--- src/rtl/me_sad_min_select_pkg.sv ---
// me_sad_min_select_pkg: shared ME constants, partition indices and MV type
// Contents: default SAD/MV widths, default search range, partition index
// constants PART_TL..PART_32X32, packed signed MV struct.
package me_sad_min_select_pkg;

    localparam int ME_SAD_W  = 16;
    localparam int ME_SRCH_R = 32;
    localparam int ME_MV_W   = 7;

    localparam logic [3:0] PART_TL    = 4'd0;
    localparam logic [3:0] PART_TR    = 4'd1;
    localparam logic [3:0] PART_BL    = 4'd2;
    localparam logic [3:0] PART_BR    = 4'd3;
    localparam logic [3:0] PART_TOP   = 4'd4;
    localparam logic [3:0] PART_BOT   = 4'd5;
    localparam logic [3:0] PART_LEFT  = 4'd6;
    localparam logic [3:0] PART_RIGHT = 4'd7;
    localparam logic [3:0] PART_32X32 = 4'd8;

    typedef struct packed {
        logic signed [ME_MV_W-1:0] x;
        logic signed [ME_MV_W-1:0] y;
    } me_mv_t;

endpackage

--- src/rtl/me_sad_min_select_if.sv ---
// me_sad_min_select_if: result stream from the SAD min-select to mode decision
// Signals: valid/ready handshake, part (partition 0..8), sad (best SAD,
// SAD_W+2 bits), mv_x/mv_y (signed best MV). master drives the result.
interface me_sad_min_select_if
    import me_sad_min_select_pkg::*;
#(
    parameter int SAD_W = ME_SAD_W,
    parameter int MV_W  = ME_MV_W
) ();

    logic                    valid;
    logic                    ready;
    logic [3:0]              part;
    logic [SAD_W+1:0]        sad;
    logic signed [MV_W-1:0]  mv_x;
    logic signed [MV_W-1:0]  mv_y;

    modport master (output valid, part, sad, mv_x, mv_y, input ready);
    modport slave  (input valid, part, sad, mv_x, mv_y, output ready);

endinterface

--- src/rtl/me_sad_min_select_min_reg.sv ---
// me_min_reg: best SAD/MV register for one partition with strict-less update
// Ports: clk, rst_n (async, active-low), init_i (sync reload to worst),
// en_i (candidate valid), sad_i/mv_x_i/mv_y_i (candidate), best_*_o (stored best).
module me_min_reg #(
    parameter int W    = 18,
    parameter int MV_W = 7
) (
    input  logic                   clk,
    input  logic                   rst_n,
    input  logic                   init_i,
    input  logic                   en_i,
    input  logic [W-1:0]           sad_i,
    input  logic signed [MV_W-1:0] mv_x_i,
    input  logic signed [MV_W-1:0] mv_y_i,
    output logic [W-1:0]           best_sad_o,
    output logic signed [MV_W-1:0] best_mv_x_o,
    output logic signed [MV_W-1:0] best_mv_y_o
);

    logic [W-1:0]           sad_q;
    logic signed [MV_W-1:0] mv_x_q, mv_y_q;

    // Strict less-than keeps the raster-first candidate on ties.
    always_ff @(posedge clk or negedge rst_n) begin
        if (!rst_n) begin
            sad_q  <= '1;
            mv_x_q <= '0;
            mv_y_q <= '0;
        end else if (init_i) begin
            sad_q  <= '1;
            mv_x_q <= '0;
            mv_y_q <= '0;
        end else if (en_i && sad_i < sad_q) begin
            sad_q  <= sad_i;
            mv_x_q <= mv_x_i;
            mv_y_q <= mv_y_i;
        end
    end

    assign best_sad_o  = sad_q;
    assign best_mv_x_o = mv_x_q;
    assign best_mv_y_o = mv_y_q;

endmodule

--- src/rtl/me_sad_min_select.sv ---
// me_sad_min_select: merges 16x16 SADs into 9 partitions, tracks per-partition minimum and streams results
// Ports: clk, rst_n (async, active-low), start_i (window start, IDLE only),
// sad_valid_i + sad_cb0_i..sad_cb3_i (TL/TR/BL/BR SADs, raster order),
// busy_o (window in progress), res (result stream master).
module me_sad_min_select
    import me_sad_min_select_pkg::*;
#(
    parameter int SAD_W  = ME_SAD_W,
    parameter int SRCH_R = ME_SRCH_R,
    parameter int MV_W   = ME_MV_W
) (
    input  logic             clk,
    input  logic             rst_n,
    input  logic             start_i,
    input  logic             sad_valid_i,
    input  logic [SAD_W-1:0] sad_cb0_i,
    input  logic [SAD_W-1:0] sad_cb1_i,
    input  logic [SAD_W-1:0] sad_cb2_i,
    input  logic [SAD_W-1:0] sad_cb3_i,
    output logic             busy_o,
    me_sad_min_select_if.master res
);

    localparam int              BW   = SAD_W + 2;
    localparam int              CW   = $clog2(2 * SRCH_R);
    localparam logic [CW-1:0]   CMAX = CW'(2 * SRCH_R - 1);

    localparam logic [1:0] IDLE   = 2'd0;
    localparam logic [1:0] SEARCH = 2'd1;
    localparam logic [1:0] FLUSH  = 2'd2;
    localparam logic [1:0] DRAIN  = 2'd3;

    logic [1:0]             state_q, state_d;
    logic [CW-1:0]          col_q, row_q;
    logic                   flush_q;
    logic                   accept, last, init, hs, load;
    logic [3:0]             sel;
    logic [BW-1:0]          cand[9];

    logic                   s1_valid_q;
    logic [BW-1:0]          s1_sad_q[9];
    logic signed [MV_W-1:0] s1_mv_x_q, s1_mv_y_q;

    logic [BW-1:0]          best_sad[9];
    logic signed [MV_W-1:0] best_mv_x[9], best_mv_y[9];

    logic                   out_valid_q;
    logic [3:0]             out_part_q;
    logic [BW-1:0]          out_sad_q;
    logic signed [MV_W-1:0] out_mv_x_q, out_mv_y_q;

    always_comb begin
        accept = state_q == SEARCH && sad_valid_i;
        last   = accept && col_q == CMAX && row_q == CMAX;
        init   = state_q == IDLE && start_i;
        hs     = out_valid_q && res.ready;
        // Reload the output word on DRAIN entry and on every non-final handshake.
        load   = state_q == DRAIN && (!out_valid_q || (hs && out_part_q != PART_32X32));
        sel    = (out_valid_q && out_part_q != PART_32X32) ? out_part_q + 4'd1 : PART_TL;
        state_d = state_q;
        case (state_q)
            IDLE:    state_d = start_i ? SEARCH : IDLE;
            SEARCH:  state_d = last ? FLUSH : SEARCH;
            FLUSH:   state_d = flush_q ? DRAIN : FLUSH;
            default: state_d = (hs && out_part_q == PART_32X32) ? IDLE : DRAIN;
        endcase
        cand[PART_TL]    = BW'(sad_cb0_i);
        cand[PART_TR]    = BW'(sad_cb1_i);
        cand[PART_BL]    = BW'(sad_cb2_i);
        cand[PART_BR]    = BW'(sad_cb3_i);
        cand[PART_TOP]   = BW'(sad_cb0_i) + BW'(sad_cb1_i);
        cand[PART_BOT]   = BW'(sad_cb2_i) + BW'(sad_cb3_i);
        cand[PART_LEFT]  = BW'(sad_cb0_i) + BW'(sad_cb2_i);
        cand[PART_RIGHT] = BW'(sad_cb1_i) + BW'(sad_cb3_i);
        cand[PART_32X32] = BW'(sad_cb0_i) + BW'(sad_cb1_i) + BW'(sad_cb2_i) + BW'(sad_cb3_i);
    end

    always_ff @(posedge clk or negedge rst_n) begin
        if (!rst_n) begin
            state_q     <= IDLE;
            col_q       <= '0;
            row_q       <= '0;
            flush_q     <= 1'b0;
            s1_valid_q  <= 1'b0;
            s1_sad_q    <= '{default: '0};
            s1_mv_x_q   <= '0;
            s1_mv_y_q   <= '0;
            out_valid_q <= 1'b0;
            out_part_q  <= '0;
            out_sad_q   <= '0;
            out_mv_x_q  <= '0;
            out_mv_y_q  <= '0;
        end else begin
            state_q    <= state_d;
            flush_q    <= state_q == FLUSH && !flush_q;
            s1_valid_q <= accept;
            if (init) begin
                col_q <= '0;
                row_q <= '0;
            end else if (accept) begin
                col_q <= col_q == CMAX ? '0 : col_q + 1'b1;
                row_q <= col_q == CMAX ? row_q + 1'b1 : row_q;
            end
            if (accept) begin
                s1_sad_q  <= cand;
                s1_mv_x_q <= $signed(MV_W'(col_q) - MV_W'(SRCH_R));
                s1_mv_y_q <= $signed(MV_W'(row_q) - MV_W'(SRCH_R));
            end
            if (load) begin
                out_valid_q <= 1'b1;
                out_part_q  <= sel;
                out_sad_q   <= best_sad[sel];
                out_mv_x_q  <= best_mv_x[sel];
                out_mv_y_q  <= best_mv_y[sel];
            end else if (hs) begin
                out_valid_q <= 1'b0;
            end
        end
    end

    for (genvar i = 0; i < 9; i++) begin : g_min
        me_min_reg #(.W(BW), .MV_W(MV_W)) u_min (
            .clk         (clk),
            .rst_n       (rst_n),
            .init_i      (init),
            .en_i        (s1_valid_q),
            .sad_i       (s1_sad_q[i]),
            .mv_x_i      (s1_mv_x_q),
            .mv_y_i      (s1_mv_y_q),
            .best_sad_o  (best_sad[i]),
            .best_mv_x_o (best_mv_x[i]),
            .best_mv_y_o (best_mv_y[i])
        );
    end

    assign busy_o    = state_q != IDLE;
    assign res.valid = out_valid_q;
    assign res.part  = out_part_q;
    assign res.sad   = out_sad_q;
    assign res.mv_x  = out_mv_x_q;
    assign res.mv_y  = out_mv_y_q;

endmodule
--- src/flat_wrapper.sv ---
// flat-port wrapper written by rule: the top's interface ports become plain ports
module me_sad_min_select_flat import me_sad_min_select_pkg::*;
#(
    parameter int SAD_W  = ME_SAD_W,
    parameter int SRCH_R = ME_SRCH_R,
    parameter int MV_W   = ME_MV_W
)
  (clk, rst_n, start_i, sad_valid_i, sad_cb0_i, sad_cb1_i, sad_cb2_i, sad_cb3_i, busy_o, res_valid, res_part, res_sad, res_mv_x, res_mv_y, res_ready);
  me_sad_min_select_if #(.SAD_W(SAD_W), .MV_W(MV_W)) res_i ();
  input  logic clk;
  input  logic rst_n;
  input  logic start_i;
  input  logic sad_valid_i;
  input  logic [SAD_W-1:0] sad_cb0_i;
  input  logic [SAD_W-1:0] sad_cb1_i;
  input  logic [SAD_W-1:0] sad_cb2_i;
  input  logic [SAD_W-1:0] sad_cb3_i;
  output logic busy_o;
  output wire logic [$bits(res_i.valid)-1:0] res_valid;
  output wire logic [$bits(res_i.part)-1:0] res_part;
  output wire logic [$bits(res_i.sad)-1:0] res_sad;
  output wire logic [$bits(res_i.mv_x)-1:0] res_mv_x;
  output wire logic [$bits(res_i.mv_y)-1:0] res_mv_y;
  input wire logic [$bits(res_i.ready)-1:0] res_ready;
  assign res_valid = res_i.valid;
  assign res_part = res_i.part;
  assign res_sad = res_i.sad;
  assign res_mv_x = res_i.mv_x;
  assign res_mv_y = res_i.mv_y;
  assign res_i.ready = res_ready;
  me_sad_min_select #(.SAD_W(SAD_W), .SRCH_R(SRCH_R), .MV_W(MV_W)) u_core (.clk(clk), .rst_n(rst_n), .start_i(start_i), .sad_valid_i(sad_valid_i), .sad_cb0_i(sad_cb0_i), .sad_cb1_i(sad_cb1_i), .sad_cb2_i(sad_cb2_i), .sad_cb3_i(sad_cb3_i), .busy_o(busy_o), .res(res_i));
endmodule
--- config.mk ---
export PLATFORM = ihp-sg13g2
export DESIGN_NAME = me_sad_min_select_flat
export DESIGN_NICKNAME = d
export VERILOG_FILES = /design/src/rtl/me_sad_min_select_pkg.sv /design/src/rtl/me_sad_min_select_if.sv /design/src/rtl/me_sad_min_select_min_reg.sv /design/src/rtl/me_sad_min_select.sv /design/src/flat_wrapper.sv
export SDC_FILE = /design/constraint.sdc
export NUM_CORES = 1
export LEC_CHECK = 0
export ABC_AREA = 1
export BUFFER_PORTS_ARGS = -buffer_cell sg13g2_buf_4
export CAP_MARGIN = 20
export CORE_ASPECT_RATIO = 0.9
export CORE_UTILIZATION = 45
export DETAILED_ROUTE_END_ITERATION = 12
export HOLD_SLACK_MARGIN = 0.03
export MAX_ROUTING_LAYER = Metal4
export PLACE_DENSITY = 0.63
export SLEW_MARGIN = 10
export SYNTH_ARGS = -nofsm -noshare
export SYNTH_HDL_FRONTEND = slang
export SYNTH_SLANG_ARGS = --single-unit
--- constraint.sdc ---
create_clock -name clk -period 7.8 [get_ports clk]
set_clock_uncertainty 0.2 [all_clocks]
set_input_delay 1.56 -clock clk [delete_from_list [all_inputs] [get_ports clk]]
set_output_delay 1.56 -clock clk [all_outputs]
set_load 0.03 [all_outputs]
==> Word-level counts from Yosys, hierarchy flattened <==
Index checks and enable logic that the tools add are counted.
{ "totals": {"word_cells": 191, "in_bits": 69, "regBits": 509} }
{ "op_classes": {"muxes": 77, "bitwise": 1, "reduce_logical": 37, "addsub": 11, "n_lt_le_gt_ge": 10, "eq_ne": 7} }
{ "op_table": {"columns": ["op", "count"], "rows": [
  ["$mux W18", 20],
  ["$mux W7", 40],
  ["$lt A18 B18 Y1", 5],
  ["$bmux W18 S4", 1],
  ["$lt A16 B18 Y1", 4],
  ["$add A16 B16 Y17", 4],
  ["$bmux W7 S4", 2],
  ["$add A18 B16 Y18", 2],
  ["$mux W6", 6],
  ["$reduce_bool A2 Y1", 13],
  ["$logic_and A1 B1 Y1", 19],
  ["$sub A6 B6 Y7 const B", 2],
  ["$add A6 B1 Y6 const B", 2],
  ["$eq A6 B6 Y1 const B", 2],
  ["$pmux W2 S3", 1],
  ["$ge A5 B5 Y1 const B", 1],
  ["$not A4 Y5", 1],
  ["$add A4 B1 Y4 const B", 1],
  ["$eq A2 B2 Y1 const B", 2],
  ["$eq A4 B4 Y1 const B", 1],
  ["$mux W1", 4],
  ["$mux W2", 2],
  ["$mux W4", 1],
  ["$ne A4 B4 Y1 const B", 1],
  ["5 further kinds", 6]
]} }

==> Logic depth before layout (Yosys ltp) <==
Gate-level depths: netlist of run 1.
{ "logic_depth": {"depth_word": 7, "mapped_depth": 32, "ltp_nobuf": 31} }

==> Modules after synthesis <==
A second synthesis of run 1 with hierarchy kept.
{ "hier_totals": {"hier_cells": 4214, "area_unflattened_um2": 57654.3} }
{ "by_module_without_submodules": {"columns": ["mod", "area_each_um2", "n_inst", "cells_each"], "rows": [
  ["me_min_reg", 3467.2, 9, 247],
  ["me_sad_min_select", 26449.1, 1, 1991]
]} }

==> Worst setup path after synthesis of run 1 <==
Ideal clock, no wire load.
{ "synth_timing": {"path_kind": "input -> register", "start": "in sad_cb1_i[0]", "end": "reg u_core.s1_sad_q[17] in the netlist's numbering", "path_buffers": 1, "slack_ns": 3.906, "t_arrival_ns": 3.577, "setup_time_ns": 0.116, "stages": 29, "required_ns": 7.484, "cell_sequence": "buf_16 > nand2_2 > o21ai_1 > nand2_2 > nand2_2 > nand2_2 > nand2_2 > nand2_2 > nand2_2 > nand2_2 > nand3_1 > nand3_1 > nand2_2 > nand2_2 > nand2b_2 > nand3_1 > nand3_1 > nand2_2 > or2_2 > and2_2 > xnor2_1 > inv_2 > o21ai_1 > nand3_1 > nand2_2 > nand3_1 > nand2_1 > nand2_2 > nand2_2"} }
{ "synth_via": {"elab_chain_len": 3} }
{ "synth_lines": {"columns": ["item", "line", "source"], "rows": [
  ["start, declared", "flat_wrapper.sv:15", "input logic [SAD_W-1:0] sad_cb1_i;"],
  ["$add A16 B16 Y17", "me_sad_min_select.sv:75", "cand[PART_32X32] = BW'(sad_cb0_i) + BW'(sad_cb1_i) + BW'(sad_cb2_i) + BW'(sad_cb3_i);"],
  ["$add A18 B16 Y18 (2 in a row)", "me_sad_min_select.sv:75", null],
  ["end signal, assigned", "me_sad_min_select.sv:105", "s1_sad_q <= cand;"],
  ["end, declared", "me_sad_min_select.sv:41", "logic [BW-1:0] s1_sad_q[9];"]
]} }
No other way between the ends.
A chain may end at the register's enable or synchronous reset.

==> Final worst setup path of run 1 <==
{ "layout_timing": {"start": "in sad_cb2_i[1]", "end": "reg u_core.s1_sad_q[70] in the netlist's numbering"} }
{ "layout_via": {"elab_chain_len": 1} }
{ "layout_lines": {"columns": ["item", "line", "source"], "rows": [
  ["start, declared", "flat_wrapper.sv:16", "input logic [SAD_W-1:0] sad_cb2_i;"],
  ["$add A16 B16 Y17", "me_sad_min_select.sv:72", "cand[PART_BOT] = BW'(sad_cb2_i) + BW'(sad_cb3_i);"]
]} }
No other way between the ends.

==> out/metrics.csv, run 1 <==
stage,metric,value,unit
synth,synth_register_bits,479,
timing,slew_viol_final,0,
setup_path,crit_arrival,4.13,ns
setup_path,endpoint,u_core.s1_sad_q[70],
routing,top_layer_used_by_detailed_routing,Metal4,
timing,finish_stage_setup_viols,0,
routing,detail_route.iter0.violations,1531,
timing,timing.setup.tns,0,ns
place,half_perimeter_wire_length_after_detailed_placement,88900,um
run,drv_cap,0,
timing,post-route-worst-setup-slack,3.66,ns
clock_network,htree_num_levels,4,
global_routing,maximum_number_of_pins_on_one_net_before_global_route_repair,17,
routing,finalWirelength,112000,um
cells_and_area,area_of_combinational_cells_with_multiple_inputs,0.0195,mm^2
cells_and_area,fin_util,0.507,
floorplanning,core-area,0.105,mm^2
outcome,failed_checks,fanout limit,
setup_path,reg2reg_slack,3.82,ns
cells_and_area,fin_nets,3795,
timing,unrepaired_setup_endpoints_after_global_routing,no,
timing,period_share,0.531,
power,worst_ir_drop_vdd,0.00391,V
timing,period_needed,4.14,ns
floorplanning,design.die.area,0.131,mm^2
synth,syn_area_per_cell,13.8,um^2
timing,fanout_violations,1,
clock_network,cts_resized,0,
routing,final_antenna_net_count,0,
cells_and_area,commonest_non_fill_non_tap_cells_in_the_layout,"sg13g2_nand2_1, sg13g2_inv_1, sg13g2_o21ai_1",
cells_and_area,layout.filler_cells,6141,
synth,synthFlopType,sg13g2_dfrbpq_1,
place,placement.io_buffers,106,
setup_path,r2r.worst_path.cells,21,
place,routabilityCongestion,0.594,
clock_network,clock-root-buffer,sg13g2_buf_16,
timing,maxClockFrequency,242,MHz
routing,drt-pass1-iter-count,5,
clock_network,cts_tree,built,
floorplanning,design.portCount,107,
clock_network,clock_transition_at_the_registers_of_the_reported_paths,0.02,ns
cells_and_area,post_route_cells_drive_above_1_share,0.0652,
routing,dr_wl_metal4,3830,um
global_routing,globalRouteTotalUtil,0.153,
floorplanning,fp.dieH,345,um
clock_network,cts-buffers-inserted,77,
place,post-place-ws,3.33,ns
synth,syn-cell-area,0.0481,mm^2
setup_path,path_max_fanout,5,
synth,yosysSeqAreaShare,0.488,
power,p_leak,3530,nW
routing,detailroute.wirelength.metal3,51900,um
floorplanning,n_tap_cell,0,
clock_network,clock_sinks,479,
clock_network,max-clock-path-buffers,3,
routing,avgViaCountPerCell,6.31,
synth,yosys_warnings,1,
setup_path,timing.rr.start,u_core.s1_sad_q[144],
cells_and_area,flow.area_growth_from_synthesis,11.0,%
setup_path,worstSetupEndpointType,flop,
synth,synthCells,3481,
clock_network,cts_hold_buffers,0,
setup_path,timing.critical_path.from_type,input pin,
min_path,hold_crit_path_type,flop to flop,
setup_path,reg2reg_to,u_core.g_min[0].u_min.best_sad_o[6],
cells_and_area,diode_insertion_count_for_antenna_repair,0,
setup_path,crit_path_category,input pin to flop,
routing,drc,0,
synth,post_synthesis_cell_type_count,35,
timing,maxSlewHeadroom,0.609,
setup_path,timing.critical_path.required,7.79,ns
outcome,outcome,"finished, violations left",
clock_network,postCtsSetupBuffers,0,
floorplanning,initial_core_util,0.457,
power,power-per-cell-area,202,mW/mm^2
global_routing,global_route_wire_length_before_repair,168000,um
setup_path,critPathLaunch,sad_cb2_i[1],
clock_network,clk-insertion-delay-late,0.33,ns
timing,worst_margin_slew,0.982,ns
floorplanning,die_span_x,380,um
cells_and_area,regArea,0.0235,mm^2
cells_and_area,layout.cells.most_common,sg13g2_nand2_1,
routing,wl_metal2,56700,um
global_routing,initial_antenna_violation_count,0,
global_routing,grt_overflow,0,
routing,routed-via-count,23514,
global_routing,first_global_vias,23470,
synth,synth.net_count,3550,
timing,finalHoldViolCount,0,
power,total_power,10.8,mW
routing,wl_per_cell,30.2,um
floorplanning,floorplan.rows,81,
==> worst min path at each step <==
stage	startpoint	slack (ns)	to	depth (start not counted)
floorplan	u_core.flush_q	0.04	u_core.flush_q	1
global placement	u_core.flush_q	0.04	u_core.flush_q	1
detailed placement	u_core.flush_q	0.05	u_core.flush_q	1
CTS	u_core.flush_q	0.06	u_core.flush_q	1
global route	u_core.flush_q	0.08	u_core.flush_q	1
finish	u_core.flush_q	0.05	u_core.flush_q	1
==> power by group <==
part / switching [mW] / internal [mW] / total [mW]
Sequential: 0.439 / 4.71 / 5.15
Combinational: 2.27 / 1.10 / 3.36
Clock: 0.776 / 1.51 / 2.29
Total: 3.48 / 7.31 / 10.8
==> area by class of cell <==
type | instances | area share
flip-flops and latches | 479 | 0.439
multi-input cells | 2201 | 0.365
repair buffers | 401 | 0.0689
clock buffers | 81 | 0.0688
inverters | 566 | 0.0578
clock inverters | 1 | 0.000102
==> critical path, stage by stage <==
cell,delay [ns]
sg13g2_buf_4,0.08
sg13g2_xor2_1,0.20
sg13g2_nand2_1,0.12
sg13g2_nand2_1,0.08
sg13g2_nand2_1,0.06
sg13g2_nand2_1,0.07
sg13g2_nand2_1,0.06
sg13g2_nand2_1,0.07
sg13g2_inv_1,0.04
sg13g2_a21oi_1,0.13
sg13g2_o21ai_1,0.13
sg13g2_a21oi_1,0.14
sg13g2_o21ai_1,0.16
sg13g2_a21oi_1,0.15
sg13g2_o21ai_1,0.13
sg13g2_o21ai_1,0.21
sg13g2_a21oi_1,0.15
sg13g2_a21oi_1,0.21
sg13g2_nand2_1,0.08
sg13g2_nand3_1,0.06
sg13g2_nand2_1,0.07
sg13g2_nand2_1,0.04
sg13g2_nand3_1,0.07
sg13g2_o21ai_1,0.04
==> routing by layer <==
| layer | up-vias | GRT usage |
|---|---|---|
| Metal1 | 12022 | - |
| Metal2 | 10930 | 0.263 |
| Metal5 | - | - |
| Metal4 | 0 | 0.00151 |
| Metal3 | 562 | 0.186 |
==> registers in the layout, summed over array words and instances (netlist names), 6 cells and up <==
register                        flops
u_core.g_min.u_min.best_mv_y_o     54
u_core.s1_mv_y_q                    6
u_core.res.sad                     18
u_core.res.mv_y                     6
u_core.g_min.u_min.best_sad_o     158
u_core.col_q                        6
u_core.s1_sad_q                   150
u_core.g_min.u_min.best_mv_x_o     54
u_core.row_q                        6
u_core.res.mv_x                     6
u_core.s1_mv_x_q                    6
==> synth_stat cells, drive strengths merged, types with 23 or more instances <==
cell    count  share of area
inv       566          0.064
a221oi     23         0.0069
a22oi      74          0.017
dfrbpq    479           0.49
xor2       25         0.0075
xnor2      58          0.017
nand2     617          0.096
o21ai     506          0.095
nand3     189          0.036
a21oi     326          0.062
buf       235          0.043
nor2      236          0.036
nand2b     54          0.011
==> kinds of logic after synthesis <==
group | Yosys count | synth area share
flip-flops | 479 | 0.488
AO/OA/AOI/OAI | 942 | 0.184
buffers and inverters | 801 | 0.107
multiplexers | 6 | 0.00226
XOR/XNOR | 83 | 0.0250
AND/OR/NAND/NOR | 1170 | 0.194
==> stage by stage <==
stage	hold slack, ns	instance area [um^2]	instances
final	0.0538	53400	3729
after global routing	0.0768	53400	3729
after CTS	0.0568	53400	3729
after detailed placement	0.0499	49700	3647
after global placement	0.0442	49700	3647
after floorplan	0.0353	48100	3481
No activity file was read; power rests on OpenSTA's default activity.
==> inputs of run 2 (changes only) <==
Settings changed: PLACE_DENSITY 0.63 to 0.65.
Clock period 7.8 ns to 3.6 ns, I/O delays scaled along.
==> run 2 against run 1 <==
Compared with the run above: the flow still finishes with violations (fanout limit); die area did not move; critical path depth rose by 5; final cell count rose by 0.83%; global-route usage barely moved; power rose by 120%; clock power rose by 120%; worst setup slack got worse by 3.3 ns; largest cell class unchanged; design area rose by 0.58%; combinational power rose by 120%; core utilization rose by 0.29 points; non-clock buffer count rose by 31; sequential share of layout area fell by 0.25 points; highest routed layer unchanged.
==> out/metrics.csv, run 2 (synthesized netlist as in run 1, its figures left out) <==
stage,metric,value,unit
outcome,outcome,"finished, violations left",
outcome,failed_checks,fanout limit,
timing,period_share,0.902,
power,share_clk_of_total_power,0.211,
setup_path,critPathLaunch,sad_cb1_i[1],
clock_network,cts_resized,0,
clock_network,postCtsSetupBuffers,0,
setup_path,crit_arrival,3.25,ns
power,power.switching_fraction,0.322,
clock_network,cts_hold_buffers,0,
cells_and_area,flow.area_growth_from_synthesis,11.6,%
routing,detail_route.iter0.violations,1337,
timing,period_needed,3.25,ns
global_routing,global_route_wire_length_before_repair,168000,um
setup_path,r2r.worst_path.cells,20,
setup_path,timing.critical_path.required,3.60,ns
place,routabilityCongestion,0.606,
setup_path,timing.rr.start,u_core.s1_sad_q[108],
timing,fin_worst_hold_slack,0.0647,ns
setup_path,timing.critical_path.slowest_cell_delay,0.17,ns
global_routing,first_global_vias,23406,
clock_network,clk-insertion-delay-late,0.32,ns
clock_network,clock_sinks,479,
setup_path,worst_path_most_repeated_cell,sg13g2_o21ai_1,
timing,finalHoldViolCount,0,
timing,maxClockFrequency,308,MHz
timing,unrepaired_setup_endpoints_after_global_routing,no,
routing,routed-via-count,23691,
power,comb_power_share,0.313,
cells_and_area,largest_reg_flops,158,
global_routing,initial_antenna_violation_count,0,
routing,avgViaCountPerCell,6.30,
cells_and_area,commonest_non_fill_non_tap_cells_in_the_layout,"sg13g2_nand2_1, sg13g2_inv_1, sg13g2_o21ai_1",
routing,wl_per_cell,30.0,um
floorplanning,initial_core_util,0.457,
min_path,hold_crit_path_type,flop to flop,
setup_path,crit_path_category,input pin to flop,
timing,worst_margin_slew,0.633,ns
clock_network,max-clock-path-buffers,3,
timing,finish_stage_setup_viols,0,
run,drv_cap,0,
floorplanning,core-area,0.105,mm^2
setup_path,critical-path-slowest-cell,sg13g2_nor2b_1,
floorplanning,fp.dieH,345,um
setup_path,timing.critical_path.from_type,input pin,
routing,drt-pass1-iter-count,5,
timing,fanout_violations,1,
setup_path,reg2reg_to,u_core.g_min[2].u_min.best_sad_o[4],
timing,timing.setup.tns,0,ns
floorplanning,design.die.area,0.131,mm^2
clock_network,clock-root-buffer,sg13g2_buf_16,
timing,maxSlewHeadroom,0.747,
power,p_int,15.9,mW
routing,final_antenna_net_count,0,
setup_path,path_max_fanout,4,
power,power_frac_seq,0.476,
routing,drc,0,
global_routing,maximum_number_of_pins_on_one_net_before_global_route_repair,17,
routing,finalWirelength,113000,um
place,half_perimeter_wire_length_after_detailed_placement,89400,um
global_routing,globalRouteTotalUtil,0.153,
floorplanning,floorplan.rows,81,
floorplanning,n_tap_cell,0,
setup_path,reg2reg_slack,0.55,ns
clock_network,htree_num_levels,4,
cells_and_area,diode_insertion_count_for_antenna_repair,0,
clock_network,cts-buffers-inserted,77,
power,switching_power_of_the_nets,7.56,mW
setup_path,endpoint,u_core.s1_sad_q[34],
timing,slew_viol_final,0,
global_routing,grt_overflow,0,
setup_path,worstSetupEndpointType,flop,
floorplanning,design.portCount,107,
cells_and_area,layout.cells.most_common,sg13g2_nand2_1,
place,placement.io_buffers,106,
clock_network,cts_tree,built,
floorplanning,die_span_x,380,um
power,power-per-cell-area,437,mW/mm^2
clock_network,clock_transition_at_the_registers_of_the_reported_paths,0.02,ns
cells_and_area,post_route_cells_drive_above_1_share,0.0702,
cells_and_area,fin_nets,3826,
power,p_leak,3520,nW
power,worst_ir_drop_vdd,0.00908,V
min_path,hold_path_startpoint,u_core.flush_q,
run 2: changes by cell type in the layout (fill, tap and decap cells not counted), sizes merged:
| cell | previous run | this run |
|---|---|---|
| buf | 482 | 513 |
run 2: worst max-delay path, delay by kind of cell:
kind	cells	cell delay [ns]
AOI/OAI and AO/OA	9	0.89
xor gates and xnor gates	1	0.12
and+or+nand+nor	18	1.43
buffers and inverters	1	0.07
run 2: power by group through the flow:
stage          Sequential (mW)  Combinational [mW]  Clock [mW]
6_report                  11.2                7.35        4.95
4_1_cts                   11.2                7.32        4.96
3_3_place_gp              11.2                7.21           0
2_1_floorplan             10.9                4.61           0
5_1_grt                   11.3                8.21        5.15
3_5_place_dp              11.2                7.28           0
run 2: worst min path at each step:
stage,to,slack (ns),depth (start not counted)
final,u_core.flush_q,0.06,1
after global routing,u_core.flush_q,0.07,1
after CTS,u_core.flush_q,0.06,1
after detailed placement,u_core.flush_q,0.06,1
after global placement,u_core.flush_q,0.04,1
after floorplan,u_core.flush_q,0.04,1
run 2: area by class of cell:
| cell class | instances | area [um^2] |
|---|---|---|
| fill | 6110 | 51700 |
| sequential | 479 | 23500 |
| multi-input combinational | 2201 | 19500 |
| timing repair buffer | 432 | 3990 |
| clock buffer | 81 | 3670 |
| inverter | 566 | 3090 |
| clock inverter | 1 | 5.44 |
run 2: per-layer routing:
metal,track usage,vias up,wire [um]
Metal2,0.261,10967,55600
Metal1,-,12102,-
Metal5,-,-,0
Metal4,0.00271,0,4900
Metal3,0.188,622,52300
run 2: stage by stage:
stage / cells / util / setup WS, ns / cell area (um^2) / total power [mW]
after floorplan: 3481 / - / 0.546 / 48100 / 15.6
after global placement: 3678 / 0.475 / 0.0512 / 50000 / 18.4
after detailed placement: 3678 / 0.475 / 0.0362 / 50000 / 18.5
after CTS: 3760 / 0.510 / 0.383 / 53700 / 23.4
after global routing: 3760 / 0.510 / 0.0827 / 53700 / 24.7
final: 3760 / 0.510 / 0.353 / 53700 / 23.5
